<file path="src/rtl/hack_pkg.sv">
// Shared definitions for the Hack CPU control stage: FSM encoding,
// instruction field positions and dest/jump bit indices.
package hack_pkg;

   localparam int unsigned WORD_W = 16;
   localparam int unsigned CTRL_W = 6;

   // Instruction field positions
   localparam int unsigned IR_CTYPE   = 15;
   localparam int unsigned IR_A       = 12;
   localparam int unsigned IR_C_HI    = 11;
   localparam int unsigned IR_C_LO    = 6;
   localparam int unsigned IR_DEST_HI = 5;
   localparam int unsigned IR_DEST_LO = 3;
   localparam int unsigned IR_JMP_HI  = 2;
   localparam int unsigned IR_JMP_LO  = 0;

   // Bit indices inside the 3-bit dest field {A,D,M}
   localparam int unsigned DEST_A = 2;
   localparam int unsigned DEST_D = 1;
   localparam int unsigned DEST_M = 0;

   // Bit indices inside the 3-bit jump field {lt,eq,gt}
   localparam int unsigned JMP_LT = 2;
   localparam int unsigned JMP_EQ = 1;
   localparam int unsigned JMP_GT = 0;

   typedef enum logic [2:0] {
      ST_FETCH  = 3'd0,
      ST_DECODE = 3'd1,
      ST_MRD    = 3'd2,
      ST_EXEC   = 3'd3,
      ST_MWR    = 3'd4
   } state_t;

endpackage

</file>
<file path="src/rtl/hack_jump_unit.sv">
// Jump decision from the {lt,eq,gt} jump bits and the ALU zr/ng flags.
//   jmp    : {lt,eq,gt} field of the C-instruction
//   zr, ng : ALU zero / negative flags
//   take_c : combinational jump-taken decision
module hack_jump_unit
   import hack_pkg::*;
(
   input  logic [2:0] jmp,
   input  logic       zr,
   input  logic       ng,
   output logic       take_c
);

   always_comb begin
      take_c = (jmp[JMP_LT] & ng) |
               (jmp[JMP_EQ] & zr) |
               (jmp[JMP_GT] & ~ng & ~zr);
   end

endmodule

</file>
<file path="src/rtl/hack_cpu_ctrl.sv">
// Multi-cycle Hack CPU control/datapath stage feeding an external ALU.
// Holds A, D, PC, IR, MDR; fetches via imem req/ack and accesses data
// memory via dmem req/ack, so wait-state memories are supported.
//   imem_*  : instruction fetch handshake (addr = PC)
//   dmem_*  : data read (a=1 operand) / write (dest M) handshake
//   alu_*   : operands/control to the ALU and its result/flags back
//   retire  : one-cycle pulse per completed instruction
//   pc      : current PC (debug)
module hack_cpu_ctrl
   import hack_pkg::*;
#(
   parameter int unsigned         ADDR_W   = 15,
   parameter logic [ADDR_W-1:0]   RESET_PC = '0
)(
   input  logic                clk,
   input  logic                rst_n,
   output logic                imem_req,
   output logic [ADDR_W-1:0]   imem_addr,
   input  logic                imem_ack,
   input  logic [WORD_W-1:0]   imem_rdata,
   output logic                dmem_req,
   output logic                dmem_we,
   output logic [ADDR_W-1:0]   dmem_addr,
   output logic [WORD_W-1:0]   dmem_wdata,
   input  logic                dmem_ack,
   input  logic [WORD_W-1:0]   dmem_rdata,
   output logic [WORD_W-1:0]   alu_x,
   output logic [WORD_W-1:0]   alu_y,
   output logic [CTRL_W-1:0]   alu_ctrl,
   input  logic [WORD_W-1:0]   alu_out,
   input  logic                alu_zr,
   input  logic                alu_ng,
   output logic                retire,
   output logic [ADDR_W-1:0]   pc
);

   state_t              state_q, state_d;
   logic [WORD_W-1:0]   a_q, a_d;
   logic [WORD_W-1:0]   d_q, d_d;
   logic [WORD_W-1:0]   ir_q, ir_d;
   logic [WORD_W-1:0]   mdr_q, mdr_d;
   logic [ADDR_W-1:0]   pc_d;
   logic [ADDR_W-1:0]   daddr_d;
   logic [WORD_W-1:0]   wdata_d;
   logic [WORD_W-1:0]   alu_y_d;
   logic                imem_req_d, dmem_req_d, dmem_we_d, retire_d;
   logic [2:0]          dest_c;
   logic                take_c;

   assign dest_c    = ir_q[IR_DEST_HI:IR_DEST_LO];
   assign imem_addr = pc;
   assign alu_x     = d_q;
   assign alu_ctrl  = ir_q[IR_C_HI:IR_C_LO];

   hack_jump_unit u_jump (
      .jmp    (ir_q[IR_JMP_HI:IR_JMP_LO]),
      .zr     (alu_zr),
      .ng     (alu_ng),
      .take_c (take_c)
   );

   // Next-state and next-register values
   always_comb begin
      state_d  = state_q;
      pc_d     = pc;
      a_d      = a_q;
      d_d      = d_q;
      ir_d     = ir_q;
      mdr_d    = mdr_q;
      daddr_d  = dmem_addr;
      wdata_d  = dmem_wdata;
      retire_d = 1'b0;

      case (state_q)
         ST_FETCH: begin
            if (imem_req && imem_ack) begin
               ir_d    = imem_rdata;
               state_d = ST_DECODE;
            end
         end
         ST_DECODE: begin
            if (!ir_q[IR_CTYPE]) begin
               a_d      = ir_q;
               pc_d     = pc + ADDR_W'(1);
               retire_d = 1'b1;
               state_d  = ST_FETCH;
            end else if (ir_q[IR_A]) begin
               daddr_d  = a_q[ADDR_W-1:0];
               state_d  = ST_MRD;
            end else begin
               state_d  = ST_EXEC;
            end
         end
         ST_MRD: begin
            if (dmem_req && dmem_ack) begin
               mdr_d   = dmem_rdata;
               state_d = ST_EXEC;
            end
         end
         ST_EXEC: begin
            // Write address and jump target both use A before this write
            if (dest_c[DEST_D]) d_d = alu_out;
            if (dest_c[DEST_A]) a_d = alu_out;
            daddr_d = a_q[ADDR_W-1:0];
            wdata_d = alu_out;
            pc_d    = take_c ? a_q[ADDR_W-1:0] : pc + ADDR_W'(1);
            if (dest_c[DEST_M]) begin
               state_d = ST_MWR;
            end else begin
               retire_d = 1'b1;
               state_d  = ST_FETCH;
            end
         end
         ST_MWR: begin
            if (dmem_req && dmem_ack) begin
               retire_d = 1'b1;
               state_d  = ST_FETCH;
            end
         end
         default: begin
            state_d = ST_FETCH;
         end
      endcase

      // Requests follow the state being entered so they are registered
      imem_req_d = (state_d == ST_FETCH);
      dmem_req_d = (state_d == ST_MRD) || (state_d == ST_MWR);
      dmem_we_d  = (state_d == ST_MWR);
      alu_y_d    = ir_d[IR_A] ? mdr_d : a_d;
   end

   // State and output registers
   always_ff @(posedge clk or negedge rst_n) begin
      if (!rst_n) begin
         state_q    <= ST_FETCH;
         pc         <= RESET_PC;
         a_q        <= '0;
         d_q        <= '0;
         ir_q       <= '0;
         mdr_q      <= '0;
         imem_req   <= 1'b0;
         dmem_req   <= 1'b0;
         dmem_we    <= 1'b0;
         dmem_addr  <= '0;
         dmem_wdata <= '0;
         alu_y      <= '0;
         retire     <= 1'b0;
      end else begin
         state_q    <= state_d;
         pc         <= pc_d;
         a_q        <= a_d;
         d_q        <= d_d;
         ir_q       <= ir_d;
         mdr_q      <= mdr_d;
         imem_req   <= imem_req_d;
         dmem_req   <= dmem_req_d;
         dmem_we    <= dmem_we_d;
         dmem_addr  <= daddr_d;
         dmem_wdata <= wdata_d;
         alu_y      <= alu_y_d;
         retire     <= retire_d;
      end
   end

endmodule

</file>
<file path="config.mk">
export PLATFORM = asap7
export DESIGN_NAME = hack_cpu_ctrl
export DESIGN_NICKNAME = d
export VERILOG_FILES = /design/src/rtl/hack_pkg.sv /design/src/rtl/hack_jump_unit.sv /design/src/rtl/hack_cpu_ctrl.sv
export SDC_FILE = /design/constraint.sdc
export NUM_CORES = 1
export LEC_CHECK = 0
export BUFFER_PORTS_ARGS = -buffer_cell BUFx2_ASAP7_75t_R
export CAP_MARGIN = 20
export CORE_MARGIN = 1
export CORE_UTILIZATION = 50
export CORNER = TC
export DETAILED_ROUTE_END_ITERATION = 10
export HOLD_SLACK_MARGIN = 8.0
export PLACE_DENSITY = 0.78
export SETUP_SLACK_MARGIN = 10.0
export SYNTH_ARGS = -nofsm -noshare
export SYNTH_HDL_FRONTEND = slang
export SYNTH_SLANG_ARGS = --single-unit
</file>
<file path="constraint.sdc">
# times in ps, capacitances in fF
create_clock -name clk -period 710 [get_ports clk]
set_input_delay 71 -clock clk [delete_from_list [all_inputs] [get_ports clk]]
set_output_delay 71 -clock clk [all_outputs]
set_load 0.5 [all_outputs]
</file>
==> flow_summary.json, run 1 <==
{
  "drt_iter0_drc": 224,
  "final-hold-violation-count": 0,
  "netlist_area_um2": 94.7,
  "fin_cells": 1027,
  "required_ps": 773,
  "die_h_um": 15.8,
  "hold_class": "in2reg",
  "crit_buf_inv": 1,
  "h-tree-depth": 4,
  "final_cell_mix": "BUFx2 (161), DFFASRHQNx1 (132), TIEHIx1 (132), INVx1 (117), AO21x1 (85)",
  "synth_area_per_cell_um2": 0.141,
  "critical_path.startpoint": "state_q[1]",
  "yosys.cell_types.count": 37,
  "ys.warnings.count": 1,
  "route.detailed.drc": 0,
  "wl_per_cell_um": 1.99,
  "cts_buffers": 17,
  "startpoint_type": "register",
  "final_common_cell": "BUFx2",
  "overflow": 0,
  "antenna_cells": 0,
  "cp.arrival_ps": 554,
  "routabilityCongestion": 0.548,
  "ioPinCount": 157,
  "path_clk_slew_ps": 15,
  "vdd.ir_drop.worst_mv": 2.68,
  "ys_seq_area_share_pct": 52.8,
  "die_w_um": 15.8,
  "initial_core_util_pct": 51.1,
  "fin_crit_ps": 491,
  "clock_sinks": 132,
  "crit_path_max_fanout": 32,
  "async_flop_share_pct": 100,
  "grtUsageTotal_pct": 10.1,
  "layout-drive-gt1-share_pct": 32.0,
  "crit_slowest_cell": "NAND2x1",
  "core_area_um2": 185,
  "port_buffers": 156,
  "drt-m2-wl_um": 681,
  "dieArea_um2": 248,
  "clockRootBuffer": "BUFx4",
  "ys_ff_latch": 132,
  "min_from": "alu_out[11]",
  "cap_viol_max_count": 0,
  "reg2reg_from": "state_q[1]",
  "rsz0062_at_grt": "false",
  "postRouteAntennaNets": 0,
  "clock_latency_ps": 85,
  "path_cells": "INVx1, AND3x1, NAND2x1, AND5x1, AO221x1",
  "path_class": "reg2reg",
  "grt_max_degree": 72,
  "p_per_area_nw_per_um2": 9480,
  "grt_pass1_wl_um": 3180,
  "cts_tree": "built",
  "wl_m3_um": 995,
  "maxSlewViolCount": 0,
  "tns_ps": 0,
  "fillers": 981,
  "p_leak_nw": 78.5,
  "routed_wl_um": 2050,
  "worstMarginPinSlew_ps": 236,
  "wl_m4_um": 283,
  "first_global_vias": 6168,
  "nNetsFinal": 968,
  "fp-row-count": 50,
  "synth_cells": 672,
  "synth_ff_type": "DFFASRHQNx1",
  "via_per_inst": 6.70,
  "crit_path_max_incr_delay_ps": 150,
  "cts.path.max_buffers": 2,
  "cp_top_family": "simple AND/OR/NAND/NOR gates",
  "slew_headroom_pct": 26.1,
  "dpl.cell_count": 992,
  "status": "finished clean",
  "setup_viol": 0,
  "hpwlAfterDp_um": 1520,
  "via_count": 6884,
  "fin_crit_sh_pct": 69.2,
  "dr.pass1.iters": 4,
  "syn2layout_area_growth_pct": 21.6,
  "end_kind": "register",
  "fmax_mhz": 2040,
  "fin_skew_ps": 7.33
}
==> per-stage QoR <==
step                utilization (%)  total power [mW]  area, um^2  worst slack, ps  hold slack [ps]
global route                   62.2              1.13         115              205             8.09
floorplan                         -             0.766         100              423             49.8
detailed placement             59.2             0.864         110              236             69.2
finish                         62.2              1.09         115              219             10.2
CTS                            62.1              1.09         115              232             8.86
global placement               59.2             0.858         110              245             68.4
==> cells by family (layout without fill, tap and decap cells) <==
kind of cell | Yosys count | after routing | share of synthesized area [%]
buffers and inverters | 188 | 312 | 11.3
and+or+nand+nor | 187 | 187 | 17.9
AOI/OAI and AO/OA | 164 | 164 | 17.9
DFF | 132 | 132 | 52.8
other | 1 | 132 | 0.0462
==> power breakdown <==
group          internal, mW  total [mW]  switching (mW)
sequential            0.358       0.418          0.0600
clock                 0.145       0.232          0.0869
combinational         0.229       0.442           0.212
total                 0.732        1.09           0.359
==> final cells by class <==
class,count,area (um^2),share of cell area (%)
flip-flops and latches,132,50.0,43.5
multi-input cells,351,34.0,29.5
repair buffers,161,11.8,10.2
tie cells,132,5.77,5.01
inverters,119,5.28,4.58
clock buffers,27,4.99,4.33
well taps,100,2.92,2.53
clock inverters,5,0.379,0.329
==> flip-flops by register name (all words and copies together), names as in the netlist, 2 cells and up <==
register,cells
mdr_q,16
dmem_wdata,16
ir_q,16
imem_addr,15
a_q,16
alu_y,16
dmem_addr,15
alu_x,16
state_q,2
==> timing repair <==
item                                    CTS  global route
endpoints found under the setup margin    0             0
hold buffers                              0             3
hold endpoints to repair                  0             7
gates resized for setup                   0             0
setup buffers                             0             0
==> cells in the mapped netlist, drive strengths merged (7+ instances only) <==
master,instances,share of area (%)
AND3,40,3.7
OR2,20,1.8
NOR2,23,2.1
OA21,37,4.0
NAND2,39,3.7
INV,119,5.6
AO22,7,1.0
AO21,86,8.0
BUF,69,5.7
OR3,9,0.83
DFFASRHQN,132,53
AO221,17,2.6
AND2,37,3.4
==> path summary, 6_finish.rpt <==
check | end | slack (ps) | cells past startpoint
min in group asynchronous | dmem_addr[4] | 12 | 2
max in group asynchronous | imem_addr[12] | 525 | 3
hold / removal | alu_x[11] | 10 | 2
setup reg to reg | imem_addr[9] | 219 | 5
hold reg to reg | mdr_q[14] | 70 | 2
setup / recovery | imem_addr[9] | 219 | 5
==> per-layer routing <==
metal  part of all wire [%]  track usage, %  vias to the layer above
M1                        -               -                     2503
M2                       33            23.0                     3720
M3                       49            19.9                      563
M4                       14            3.74                       98
M5                      4.1            3.29                        0
M6                        0               0                        0
M7                        0               0                        -
==> worst register-to-register path, stage by stage, from the launching register on <==
cell         delay, ps
DFFASRHQNx1         95
INVx1               32
AND3x1              92
NAND2x1            159
AND5x1              69
AO221x1             22
Note: power is estimated with default switching activity, not from simulation.
==> run 2: changes to the inputs <==
clock period = 515 ps   (was 710 ps; I/O delays follow)
==> run 2 against run 1 <==
Non-clock buffer count rose by 68. Clock-buffer cell count is 5 lower. Cell area is 4.0% higher.
==> flow_summary.json, run 2 (synthesis results as in run 1) <==
{
  "status": "finished clean",
  "syn2layout_area_growth_pct": 26.5,
  "cts_buffers": 17,
  "nNetsFinal": 1036,
  "grt_max_degree": 76,
  "crit_path_max_incr_delay_ps": 95,
  "vdd.ir_drop.worst_mv": 3.88,
  "clockRootBuffer": "BUFx4",
  "core_area_um2": 185,
  "cts_tree": "built",
  "critical_path.startpoint": "state_q[1]",
  "path_cells": "AND4x2, NAND2x2, AO21x2, INVx3, AND3x1, AO21x1",
  "fin_skew_ps": 5.37,
  "fmax_mhz": 2520,
  "slew_headroom_pct": 47.9,
  "required_ps": 584,
  "cts.path.max_buffers": 2,
  "path_class": "reg2reg",
  "ioPinCount": 157,
  "overflow": 0,
  "h-tree-depth": 4,
  "hold_class": "in2reg",
  "cp.arrival_ps": 466,
  "grtUsageTotal_pct": 10.5,
  "fillers": 956,
  "wl_per_cell_um": 1.94,
  "final-hold-violation-count": 0,
  "layout-drive-gt1-share_pct": 36.7,
  "crit_cells": 6,
  "dr.pass1.iters": 4,
  "worstMarginPinSlew_ps": 167,
  "cts_resized": 0,
  "via_per_inst": 6.53,
  "reg2reg_depth": 6,
  "fin_cells": 1095,
  "cap_viol_max_count": 0,
  "routabilityCongestion": 0.571,
  "clock_sinks": 132,
  "cp_top_family": "simple AND/OR/NAND/NOR gates",
  "crit_buf_inv": 1,
  "reg2reg_to": "alu_y[15]",
  "first_global_vias": 6486,
  "die_h_um": 15.8,
  "crit_slowest_cell": "DFFASRHQNx1",
  "fp-row-count": 50,
  "dieArea_um2": 248,
  "port_buffers": 156,
  "setup.worst_path.end": "alu_y[15]",
  "die_w_um": 15.8,
  "fin_crit_ps": 397,
  "dpl.cell_count": 994,
  "via_count": 7149,
  "initial_core_util_pct": 51.1,
  "setup_viol": 0,
  "antenna_cells": 0,
  "p_leak_nw": 82.8,
  "final_cell_mix": "BUFx2 (226), DFFASRHQNx1 (132), TIEHIx1 (132), INVx1 (117), AO21x1 (85)",
  "rsz0062_at_grt": "false",
  "crit_path_max_fanout": 18,
  "end_kind": "register",
  "startpoint_type": "register",
  "clock_latency_ps": 85,
  "path_clk_slew_ps": 15,
  "reg2reg_from": "state_q[1]",
  "route.detailed.drc": 0,
  "final_common_cell": "BUFx2",
  "grt_pass1_wl_um": 3270,
  "maxSlewViolCount": 0,
  "fin_crit_sh_pct": 77.1,
  "drt_iter0_drc": 201,
  "hpwlAfterDp_um": 1550,
  "p_per_area_nw_per_um2": 12500,
  "postRouteAntennaNets": 0,
  "tns_ps": 0,
  "r2r_setup_slack_ps": 118,
  "routed_wl_um": 2120
}
## run 2: area by class of cell
type                    count  area (um^2)  share of cell area (%)
clock inverters            10        0.889                   0.743
repair buffers            229         16.8                    14.1
flip-flops and latches    132         50.0                    41.8
clock buffers              22         4.07                    3.40
inverters                 119         5.28                    4.41
multi-input cells         351         34.0                    28.4
tie cells                 132         5.77                    4.82
well taps                 100         2.92                    2.43
## run 2: how the worst min path moves through the flow
stage	start	to	slack [ps]	depth (start not counted)
2_1_floorplan	rst_n	a_q[0]	30	0
3_3_place_gp	mdr_q[5]	mdr_q[5]	68	2
3_5_place_dp	dmem_wdata[7]	dmem_wdata[7]	70	2
4_1_cts	alu_out[11]	alu_x[11]	8	3
5_1_grt	alu_out[2]	alu_x[2]	8	3
6_report	alu_out[2]	alu_x[2]	11	3
## run 2: where the power goes
group | switching (mW) | internal (mW)
Sequential | 0.0837 | 0.493
Combinational | 0.297 | 0.323
Clock | 0.129 | 0.170
## run 2: per-stage QoR
stage	util [%]	cell area [um^2]	power [mW]	setup slack, ps	hold WS (ps)
after floorplan	-	100	1.06	228	30.3
after global placement	59.3	110	1.18	134	68.5
after detailed placement	59.3	110	1.19	128	69.5
after CTS	63.8	118	1.49	128	8.01
after global routing	64.7	120	1.55	109	7.75
final	64.7	120	1.50	118	10.8
## run 2: worst min-delay path: cells and delay by family
family	cells	cell delay [ps]
buffers and inverters	2	36
AOI/OAI and AO/OA	1	22
## run 2: what timing repair did
item / CTS / global route
hold buffers: 46 / 23
endpoints found under the hold margin: 113 / 23
setup buffers: 0 / 0
## run 2: layer usage
| metal | vias up | routed length [um] | GRT usage (%) | share of wire [%] |
|---|---|---|---|---|
| M7 | - | 0 | 0 | 0 |
| M6 | 0 | 0 | 0 | 0 |
| M5 | 0 | 98 | 3.25 | 4.6 |
| M4 | 107 | 271 | 4.17 | 13 |
| M3 | 572 | 1040 | 20.9 | 49 |
| M2 | 3831 | 707 | 23.1 | 33 |
| M1 | 2639 | - | - | - |
==> run 3: changes to the inputs <==
clock period = 380 ps   (was 515 ps; I/O delays follow)
==> run 3 against run 2 <==
Non-clock buffer count increased by 34. First-iteration DRC count down 1.0%. Fmax up 11%.
==> flow_summary.json, run 3 (synthesis results as in run 1) <==
{
  "gr-max-usage-layer": "M2",
  "cap_viol_max_count": 0,
  "cts_tree": "built",
  "clock_latency_ps": 85,
  "m2_usage_pct": 23.6,
  "end_kind": "register",
  "post-cts-setup-buffer-count": 0,
  "h-tree-depth": 4,
  "cts_resized": 0,
  "m3_usage_pct": 23.0,
  "startpoint_type": "register",
  "antenna_cells": 0,
  "drt_iter0_drc": 199,
  "clockRootBuffer": "BUFx4",
  "cp.arrival_ps": 420,
  "rsz0062_at_grt": "false",
  "maxSlewViolCount": 0,
  "path_clk_slew_ps": 15,
  "route.detailed.drc": 0,
  "status": "finished clean",
  "setup_viol": 0,
  "crit_slowest_cell": "DFFASRHQNx1",
  "power_mw": 2.06,
  "final-hold-violation-count": 0,
  "overflow": 0,
  "wl_m3_um": 1130,
  "grt_util_m4_pct": 4.30,
  "fin_crit_ps": 357,
  "hpwlAfterDp_um": 1560,
  "core_area_um2": 185,
  "grt_pass1_wl_um": 3440,
  "die_h_um": 15.8,
  "cts_buffers": 17,
  "initial_core_util_pct": 51.1,
  "p_leak_nw": 86.0,
  "hold_class": "in2reg",
  "nNetsFinal": 1070,
  "crit_path_max_incr_delay_ps": 94,
  "ioPinCount": 157,
  "layout-drive-gt1-share_pct": 38.7,
  "worstMarginPinSlew_ps": 153,
  "cp_top_family": "simple AND/OR/NAND/NOR gates",
  "p_per_area_nw_per_um2": 16800,
  "fillers": 928,
  "via_count": 7397,
  "clock_sinks": 132,
  "fmax_mhz": 2800,
  "crit_path_max_fanout": 17,
  "path_class": "reg2reg",
  "port_buffers": 156,
  "fp-row-count": 50,
  "final_common_cell": "BUFx2",
  "postRouteAntennaNets": 0,
  "drt-m2-wl_um": 699,
  "cts.path.max_buffers": 2,
  "routabilityCongestion": 0.571,
  "hold_buffers": 93,
  "final_cell_mix": "BUFx2 (251), DFFASRHQNx1 (132), TIEHIx1 (132), INVx1 (117), AO21x1 (85)",
  "wl_m4_um": 303,
  "wl_per_cell_um": 1.97,
  "grtUsageTotal_pct": 11.0,
  "die_w_um": 15.8,
  "dieArea_um2": 248,
  "routed_wl_um": 2220,
  "grt_max_degree": 42,
  "reg2reg_depth": 6,
  "slew_headroom_pct": 52.3,
  "fin_ws_ps": 22.7,
  "place_ws_ps": 34.8,
  "fin_area_um2": 123,
  "hold_depth": 4,
  "required_ps": 443,
  "place_area_um2": 110,
  "fin_crit_sh_pct": 94.0,
  "crit_cells": 6,
  "vdd.ir_drop.worst_mv": 5.61,
  "path_cells": "AND4x2, NAND2x2, AO21x2, INVx3, AND3x1, AO21x1",
  "first_global_vias": 6753,
  "dr.pass1.iters": 4,
  "via_per_inst": 6.56,
  "fin_skew_ps": 6.40,
  "syn2layout_area_growth_pct": 29.4,
  "tns_ps": 0,
  "crit_buf_inv": 1
}
==> run 3: cell count changes in the layout (fill, tap and decap cells not counted), sizes merged <==
cell | previous run | this run
INV | 129 | 128
BUF | 251 | 285
==> run 3: per-layer routing <==
layer / share of wire [%] / up-vias
M2: 32 / 4006
M6: 0 / 0
M4: 14 / 91
M1: - / 2706
M7: 0 / -
M3: 51 / 594
M5: 3.6 / 0
==> run 3: through the flow <==
stage / util (%) / hold slack, ps / instances
finish: 66.2 / 10.3 / 1128
global route: 66.2 / 8.04 / 1128
CTS: 66.1 / 8.19 / 1125
detailed placement: 59.6 / 66.5 / 1001
global placement: 59.6 / 66.6 / 1001
floorplan: - / 16.8 / 803
==> run 3: area by class of cell <==
type                       instances  area (um^2)  share of cell area, %
timing repair buffer             263         19.4                   15.8
sequential                       132         50.0                   40.8
tie                              132         5.77                   4.71
inverter                         119         5.28                   4.31
multi-input combinational        351         34.0                   27.7
clock inverter                     9        0.831                  0.678
tap                              100         2.92                   2.38
clock buffer                      22         4.30                   3.51
==> run 3: report_power, final <==
part	switching, mW	total (mW)	internal (mW)	leakage (nW)
Clock	0.174	0.418	0.244	7.36
Sequential	0.114	0.783	0.668	22.9
Combinational	0.408	0.855	0.448	55.8
Total	0.696	2.06	1.36	86.0
==> run 3: worst min-delay path, delay by kind of cell <==
kind                   cells  cell delay, ps
buffers and inverters      2              33
AND/OR/NAND/NOR            1              19
AO/OA/AOI/OAI              1              17
==> run 3: worst paths after layout <==
| check | from | endpoint | slack [ps] |
|---|---|---|---|
| worst max-delay path | state_q[1] | alu_y[15] | 23 |
| worst min-delay path | alu_out[2] | dmem_wdata[2] | 10 |
| worst max register to register | state_q[1] | alu_y[15] | 23 |
| worst min register to register | mdr_q[5] | mdr_q[5] | 68 |
| max in group asynchronous | rst_n | alu_y[8] | 247 |
| min in group asynchronous | rst_n | alu_y[0] | 16 |
